[config.mk]
export PLATFORM = ihp-sg13g2
export DESIGN_NAME = lmsm_sequencer
export DESIGN_NICKNAME = d
export VERILOG_FILES = /design/src/rtl/lmsm_sequencer.sv
export SDC_FILE = /design/constraint.sdc
export NUM_CORES = 1
export LEC_CHECK = 0
export ABC_AREA = 0
export BUFFER_PORTS_ARGS = -buffer_cell sg13g2_buf_2
export CAP_MARGIN = 20
export CORE_ASPECT_RATIO = 1.4
export CORE_UTILIZATION = 23
export CTS_CLUSTER_DIAMETER = 150
export DETAILED_ROUTE_END_ITERATION = 16
export PLACE_DENSITY_LB_ADDON = 0.05
export SETUP_SLACK_MARGIN = 0.15
export SYNTH_ARGS = -nofsm -noshare
export SYNTH_HDL_FRONTEND = slang
export SYNTH_SLANG_ARGS = --single-unit
[constraint.sdc]
create_clock -name clk -period 1.6 [get_ports clk]
set_clock_uncertainty 0.05 [all_clocks]
set_input_delay 0.24 -clock clk [delete_from_list [all_inputs] [get_ports clk]]
set_output_delay 0.24 -clock clk [all_outputs]
set_load 0.02 [all_outputs]
[src/rtl/lmsm_sequencer.sv]
// lmsm_sequencer: expands one LM/SM instruction into per-register load/store micro-ops
module lmsm_sequencer #(
    parameter int DATA_W = 16,
    parameter int MASK_W = 8,
    parameter int REG_AW = 3
) (
    input  logic              clk,
    input  logic              reset,
    input  logic              id_valid,
    input  logic [1:0]        LMstart,
    input  logic [15:0]       IW,
    input  logic [DATA_W-1:0] base_addr,
    input  logic              ex_ready,
    input  logic              flush,
    output logic              seq_valid,
    output logic [REG_AW-1:0] seq_reg,
    output logic [DATA_W-1:0] seq_addr,
    output logic              seq_load,
    output logic              stall,
    output logic              busy,
    output logic              done
);
    localparam int CNT_W = $clog2(MASK_W) + 1;
    typedef enum logic [1:0] {IDLE, RUN, ZERO} state_t;
    state_t            state;
    logic [MASK_W-1:0] mask;
    logic [DATA_W-1:0] base;
    logic [CNT_W-1:0]  count;
    logic              dir;
    logic              start;
    logic              xfer;
    logic              last;
    logic [MASK_W-1:0] rest;
    logic [REG_AW-1:0] low_idx;
    logic              unused_iw;
    assign unused_iw = ^IW[15:MASK_W];
    assign start = (state == IDLE) & id_valid & LMstart[1] & ~flush;
    // rest = mask with its lowest set bit cleared; empty rest means this is the final op
    assign rest = mask & (mask - MASK_W'(1));
    assign last = rest == '0;
    assign xfer = seq_valid & ex_ready;
    always_comb begin
        low_idx = '0;
        for (int i = MASK_W - 1; i >= 0; i--)
            if (mask[i]) low_idx = REG_AW'(i);
    end
    assign seq_valid = state == RUN;
    assign seq_reg   = seq_valid ? low_idx : '0;
    assign seq_addr  = seq_valid ? base + DATA_W'(count) : '0;
    assign seq_load  = seq_valid & dir;
    assign busy      = state != IDLE;
    assign stall     = start | busy;
    assign done      = ~flush & ((xfer & last) | (state == ZERO));
    always_ff @(posedge clk or posedge reset) begin
        if (reset) begin
            state <= IDLE;
            mask  <= '0;
            base  <= '0;
            count <= '0;
            dir   <= 1'b0;
        end else if (flush) begin
            state <= IDLE;
            mask  <= '0;
        end else if (start) begin
            mask  <= IW[MASK_W-1:0];
            base  <= base_addr;
            dir   <= LMstart[0];
            count <= '0;
            state <= (IW[MASK_W-1:0] != '0) ? RUN : ZERO;
        end else if (state == ZERO) begin
            state <= IDLE;
        end else if (xfer) begin
            mask  <= rest;
            count <= count + CNT_W'(1);
            if (last) state <= IDLE;
        end
    end
endmodule

# After elaboration in Yosys (flattened, before gate mapping)
# Index checks and enable logic that the tools add are counted.
[totals]
output_inout_bits = 24
regBits = 31
input_bits = 39
[classes]
bitwise_logic = 11
n_eq_ne = 4
reduce_logical = 12
n_mux = 23
add_sub_neg = 3
[ops]
columns = ["op", "count"]
rows = [
  ["two-way mux 8 bit", 4],
  ["two-way mux 3 bit", 9],
  ["adder 16 x 4 -> 16 bit", 1],
  ["two-way mux 16 bit", 1],
  ["two-way mux 2 bit", 6],
  ["two-way mux 4 bit", 3],
  ["AND 8 bit", 1],
  ["logical NOT 8 bit", 1],
  ["nonzero test 4 bit", 2],
  ["nonzero test 8 bit", 1],
  ["subtractor 8 x 1 -> 8 bit, second input constant", 1],
  ["AND 1 bit", 7],
  ["AND reduction 2 bit", 3],
  ["adder 4 x 1 -> 4 bit, second input constant", 1],
  ["nonzero test 2 bit", 2],
  ["inequality test 3 bit, second input constant", 1],
  ["AND reduction 3 bit", 1],
  ["nonzero test 3 bit", 1],
  ["equality test 2 x 1 -> 1 bit, second input constant", 1],
  ["equality test 2 bit, second input constant", 1],
  ["logical NOT 2 bit", 1],
  ["inequality test 2 bit, second input constant", 1],
  ["bitwise OR 1 bit", 2],
  ["NOT 1 bit", 1],
]

# Depth between registers and ports, before layout
# Gate-level depths: netlist (run 1).
[logic_depth]
ltp_word = 9
depth_mapped = 8
ltp_nobuf = 6

# Worst setup path after synthesis (run 1)
# OpenSTA, ideal clock, no wires.
[synth_timing]
path_kind = "register to output"
from = "register count[0]"
to = "output port seq_addr[11]"
arrival_ps = 1123
setup_slack_ps = 187
required_time_ps = 1310
path_stages_with_launch = 7
cell_sequence = "dfrbpq_1 -> buf_8 -> nand2_2 -> a221oi_1 -> a21oi_2 -> nor4_2 -> mux2_1"
[synth_via]
elab_chain_len = 2
[synth_lines]
columns = ["item", "line_no", "source"]
rows = [
  ["start, declared", "28", "logic [CNT_W-1:0] count;"],
  ["start signal, assigned", "74", "count <= count + CNT_W'(1);"],
  ["adder 16 x 4 -> 16 bit", "49", "assign seq_addr = seq_valid ? base + DATA_W'(count) : '0;"],
  ["two-way mux 16 bit", "49", ""],
  ["end, declared", "17", "output logic [DATA_W-1:0] seq_addr,"],
]
# No other way between the ends.

# Worst setup path in the final report (run 1)
[layout_timing]
from = "register count[1]"
to = "output port seq_addr[11]"
# The elaborated chain is that of the path after synthesis.

==> impl_metrics.json, run 1 <==
{
  "status": "complete, but fails checks",
  "violations": "setup timing",
  "hold_viol": 0,
  "drv_cap": 0,
  "hpwl_um": 7660,
  "worst-slew-pin-transition_ns": 0.260,
  "final_area_sq_um": 5010,
  "startpoint": "count[1]$_DFFE_PP0P_",
  "fin_nets": 385,
  "critical_path_class": "register to primary output",
  "synthMuxAreaShare_pct": 12.6,
  "syn_nets": 278,
  "fp.dieH_um": 186,
  "drv_slew": 0,
  "syn_area_sq_um": 3760,
  "path_buf_inv": 3,
  "rows": 39,
  "grt_pass1_vias": 2133,
  "ios": 63,
  "ys_types": 33,
  "synth_xor_area_share_pct": 3.86,
  "wl_per_cell_um": 28.5,
  "cts.path.max_buffers": 2,
  "reg2reg_to": "state[0]$_DFFE_PP0P_",
  "initial_core_util_pct": 23.7,
  "fin_crit_ns": 1.61,
  "vdd_drop_max_mv": 4.34,
  "drc": 0,
  "synth-simple-area-share_pct": 27.3,
  "clk_latency_ns": 0.17,
  "routed_via_density": 5.70,
  "first_pass_iters": 4,
  "leakage_nw": 699,
  "dieArea_sq_um": 26600,
  "area_growth_pct": 33.4,
  "synth-seq-cells": 31,
  "die_w_um": 143,
  "crit_path_frequent_cell": "buf_8",
  "metal3_length_um": 4100,
  "synth_top_area_cell": "dfrbpq_1",
  "setup_violations": 2,
  "ys_seq_area_share_pct": 40.4,
  "netlist_top_cells_area": "dfrbpq_1, mux2_1, nor2_1, and2_1, a21oi_1",
  "crit_end": "seq_addr[11]",
  "routedLengthmetal2_um": 5640,
  "avgSynthCellArea_sq_um": 15.7,
  "taps": 0,
  "ff2ff_path_depth": 11,
  "final_util_pct": 31.6,
  "num_vias": 1965,
  "max_freq_mhz": 623,
  "grt_pass1_wl_um": 15100,
  "critPathCaptureType": "primary output",
  "cp.depth": 8,
  "antenna_cells": 0,
  "grt_start_max_net_pins": 9,
  "drive_gt1_share_pct": 30.1,
  "min_path_type": "input pin to register",
  "cp.required_ns": 1.31,
  "drt-initial-drc-count": 89,
  "arrival_ns": 1.32,
  "gp_congestion": 0.492,
  "power.density_nw_per_um2": 496,
  "rsz0062_at_grt": "yes",
  "synth_comb_area_leader": "simple AND/OR/NAND/NOR gates",
  "placed_cell_area_sq_um": 4390,
  "finalCritPeriodShare_pct": 100,
  "startpoint_type": "register",
  "cts-root-buf": "buf_8",
  "max-slew-margin-rel_pct": 89.6,
  "wl_metal4_um": 84,
  "cp_top_family": "buffers and inverters",
  "worstPathMaxFanout": 4,
  "grt_antenna_before_repair": 0,
  "drt_wl_total_um": 9830,
  "highest-signal-layer": "Metal4",
  "portBuffers": 54,
  "core_sq_um": 15900,
  "cts_made_buffers": 9,
  "yosysTopAreaCellShare_pct": 40.4,
  "critical-path-max-stage-delay_ns": 0.21,
  "regToRegSetupSlack_ns": 0.08,
  "synth_cells": 239,
  "fin_ws_ns": -0.00503,
  "power_mw": 2.49,
  "htreeDepth": 3,
  "yosysWarnings": 1,
  "clkSinkCount": 31,
  "regToRegStartpoint": "mask[2]$_DFFE_PP0P_",
  "grt-ovfl-total": 0,
  "cts_tree": "built",
  "grt.total_usage_pct": 5.25,
  "slowest_stage": "dfrbpq_2",
  "synth-compound-area-share_pct": 10.7,
  "clk_pin_slew_ns": 0.02,
  "path_cells": "nor2_2 > a221oi_1 > buf_2 > a21oi_2 > buf_8 > nor4_2 > mux2_1 > buf_8",
  "drv_fanout": 0,
  "ant_nets": 0
}
==> logic make-up (layout without fill, tap and decap cells) <==
kind of cell    after synthesis  count (layout)
compound gates               38              38
xor+xnor                     10              10
buf+inv                      23             129
flops                        31              31
mux                          26              26
simple gates                111             111
==> placed cells by master, fill, tap and decap left out, types with 4 or more instances in the layout <==
master,instances
a21o_1,6
a21oi_1,13
a221oi_1,4
and2_1,16
and4_1,5
buf_1,41
buf_2,52
buf_8,21
dfrbpq_1,23
dfrbpq_2,8
inv_1,10
mux2_1,26
nand2_1,10
nand2b_1,10
nand3_1,6
nor2_1,26
nor2_2,4
nor3_1,4
nor3_2,7
nor4_1,5
o21ai_1,11
xnor2_1,8
==> through the flow <==
stage	TNS, ns	hold WS [ns]	instances	worst slack, ns
global route	-0.921	0.182	345	-0.125
detailed placement	-0.123	0.263	316	-0.0332
floorplan	0	0.248	239	0.187
finish	-0.00613	0.182	345	-0.00503
global placement	-0.112	0.262	316	-0.0315
CTS	-0.0827	0.170	343	-0.0389
==> synth_stat cells (all sizes together) <==
cell type  number
nand3           6
nand3b          2
and3            1
nor2           30
nor3           11
nand4           3
or2             3
a22oi           2
or4             3
a21o            7
and4            5
xnor2           8
nor2b           1
xor2            2
a21oi          14
dfrbpq         31
nand2          13
buf            11
nor4            6
o21ai          11
nand2b         10
and2           17
inv            12
mux2           26
a221oi          4
==> final cells by class <==
cell class	instances	area (sq um)
Fill cell	1098	10800
Multi-Input combinational cell	185	2110
Sequential cell	31	1530
Timing Repair Buffer	107	1080
Clock buffer	9	212
Inverter	12	70.8
Clock inverter	1	5.44
==> routing by layer <==
metal | global-route usage (%) | vias up
Metal3 | 8.01 | 18
Metal5 | 0 | -
Metal4 | 0 | 0
Metal1 | - | 1077
Metal2 | 13.6 | 870
==> power breakdown <==
part / internal, mW / total [mW] / switching [mW]
combinational: 0.272 / 0.538 / 0.266
clock: 0.414 / 0.655 / 0.241
sequential: 1.21 / 1.29 / 0.0789
total: 1.90 / 2.49 / 0.586
==> worst min path at each step <==
stage,from,endpoint,slack (ns),depth (start not counted)
5_1_grt,base_addr[2],base[2]$_DFFE_PP0P_,0.18,3
3_5_place_dp,dir$_DFFE_PP0P_,dir$_DFFE_PP0P_,0.26,1
3_3_place_gp,dir$_DFFE_PP0P_,dir$_DFFE_PP0P_,0.26,1
2_1_floorplan,dir$_DFFE_PP0P_,dir$_DFFE_PP0P_,0.25,1
4_1_cts,base_addr[2],base[2]$_DFFE_PP0P_,0.17,3
6_report,base_addr[2],base[2]$_DFFE_PP0P_,0.18,3
==> worst register-to-register path, stage delays in order (launching register included) <==
cell and delay, ns:
dfrbpq_1 0.19, or4_1 0.22, or4_1 0.19, a221oi_1 0.16
o21ai_1 0.11, buf_1 0.09, buf_1 0.06, buf_1 0.06
buf_1 0.06, buf_1 0.06, buf_1 0.06, a21o_1 0.10
==> flip-flops by register name, summed over array words and instances (netlist names) <==
name,flops
base,16
count,4
dir,1
mask,8
state,2
==> repair_timing <==
item / CTS / global route
gates resized for setup: 31 / 12
endpoints found under the hold margin: 0 / 0
pin swaps: 19 / 7
endpoints found under the setup margin: 17 / 19
hold buffers: 0 / 0
setup buffers: 17 / 2
(Power assumes the default switching activity.)
==> run 2, diff against run 1 <==
Settings changed: CORE_MARGIN from default to 35.
==> impl_metrics.json, run 2 (synthesis results as in run 1) <==
{
  "status": "complete, but fails checks",
  "violations": "setup timing",
  "drc": 0,
  "routedLengthmetal2_um": 5770,
  "cts_tree": "built",
  "final_cell_mix": "buf_2, buf_1, nor2_1, mux2_1, dfrbpq_1",
  "fp.dieH_um": 221,
  "max_freq_mhz": 622,
  "placed_cell_area_sq_um": 4400,
  "hpwl_um": 8570,
  "min_path_type": "input pin to register",
  "ios": 63,
  "intPower_mw": 1.89,
  "final_common_cell": "buf_2",
  "regMostFlops": "base",
  "power_mw": 2.46,
  "clkSinkCount": 31,
  "critical_path_class": "register to primary output",
  "rows": 39,
  "drv_cap": 0,
  "htreeDepth": 3,
  "pwr-share-comb_pct": 21.3,
  "power_frac_clock_pct": 26.2,
  "routed_via_density": 5.72,
  "setup_violations": 3,
  "initial_core_util_pct": 23.7,
  "max-slew-margin-rel_pct": 90.1,
  "worstPathMaxFanout": 6,
  "drt-initial-drc-count": 64,
  "dieArea_sq_um": 39400,
  "metal3_length_um": 4670,
  "core_sq_um": 15900,
  "fin_nets": 380,
  "final_util_pct": 31.2,
  "vdd_drop_max_mv": 3.44,
  "clk_pin_slew_ns": 0.03,
  "whs_path_depth": 3,
  "holdWs_ns": 0.186,
  "p_sw_share_pct": 23.3,
  "startpoint_type": "register",
  "wl_per_cell_um": 30.9,
  "drv_fanout": 0,
  "ant_nets": 0,
  "area_growth_pct": 31.8,
  "critPathCaptureType": "primary output",
  "taps": 0,
  "ff2ff_path_depth": 6,
  "rsz0062_at_grt": "yes",
  "largest_register_ffs": 16,
  "final_area_sq_um": 4950,
  "largest_registers": "base (16), mask (8), count (4)",
  "grt-ovfl-total": 0,
  "num_vias": 1946,
  "grt_pass1_vias": 2149,
  "antenna_cells": 0,
  "cts-root-buf": "buf_8",
  "gp_congestion": 0.521,
  "drive_gt1_share_pct": 30.6,
  "arrival_ns": 1.32,
  "worst-slew-pin-transition_ns": 0.249,
  "die_w_um": 178,
  "first_pass_iters": 4,
  "grt_start_max_net_pins": 9,
  "grt_pass1_wl_um": 15300,
  "grt_antenna_before_repair": 0,
  "leakage_nw": 699,
  "fin_ws_ns": -0.00831,
  "p_seq_share_pct": 52.5,
  "drv_slew": 0,
  "cts.path.max_buffers": 2,
  "finalCritPeriodShare_pct": 101,
  "hold_viol": 0,
  "drt_wl_total_um": 10500,
  "grt.total_usage_pct": 3.64,
  "p_sw_mw": 0.574,
  "fin_crit_ns": 1.61,
  "portBuffers": 54,
  "clk_latency_ns": 0.17,
  "power.density_nw_per_um2": 497,
  "cp.required_ns": 1.31,
  "wl_metal4_um": 59,
  "fillCellCount": 1114,
  "cts_made_buffers": 9
}
==> run 2: power by group through the flow <==
stage / combinational [mW] / clock, mW / sequential (mW)
2_1_floorplan: 0.322 / 0 / 1.28
3_3_place_gp: 0.479 / 0 / 1.29
3_5_place_dp: 0.477 / 0 / 1.29
4_1_cts: 0.524 / 0.670 / 1.29
5_1_grt: 0.585 / 0.699 / 1.31
6_report: 0.525 / 0.645 / 1.29
==> run 2: per-stage QoR <==
step	setup TNS, ns	worst slack (ns)	instances
after floorplan	0	0.187	239
after global placement	0	0.0460	319
after detailed placement	0	0.0293	319
after CTS	-0.201	-0.0488	339
after global routing	-1.01	-0.122	340
final	-0.0177	-0.00831	340
==> run 2: layout make-up <==
cell class / instances / area (sq um) / area share [%]
Clock buffer: 9 / 212 / 4.29
Clock inverter: 1 / 5.44 / 0.110
Multi-Input combinational cell: 185 / 2110 / 42.7
Sequential cell: 31 / 1530 / 31.0
Timing Repair Buffer: 102 / 1010 / 20.5
Inverter: 12 / 70.8 / 1.43
==> run 2: path summary, 6_finish.rpt <==
path	to	startpoint	slack (ns)
worst max-delay path	seq_addr[11]	base[0]$_DFFE_PP0P_	-0.008
worst min-delay path	base[2]$_DFFE_PP0P_	base_addr[2]	0.19
worst max register to register	state[0]$_DFFE_PP0P_	mask[2]$_DFFE_PP0P_	0.37
worst min register to register	dir$_DFFE_PP0P_	dir$_DFFE_PP0P_	0.27
max in group asynchronous	count[0]$_DFFE_PP0P_	reset	0.74
min in group asynchronous	base[8]$_DFFE_PP0P_	reset	0.30
==> run 2: timing repair <==
item / CTS / global route
hold buffers: 0 / 0
setup buffers: 10 / 1
gates resized for setup: 27 / 16
endpoints found under the setup margin: 15 / 18
pin swaps: 17 / 5
==> run 2: metal layers <==
layer | vias to the layer above | GRT usage [%] | share of wire, %
Metal1 | 1064 | - | -
Metal2 | 867 | 8.89 | 55
Metal3 | 15 | 5.97 | 44
Metal4 | 0 | 0 | 0.56
Metal5 | - | 0 | 0
==> run 2: critical path, stage by stage, from the launching register on <==
cell and delay [ns]:
dfrbpq_2 0.19, nand2_2 0.07, a221oi_1 0.16, buf_2 0.13
a21oi_2 0.08, buf_8 0.10, nor4_2 0.14, mux2_1 0.21
buf_8 0.09
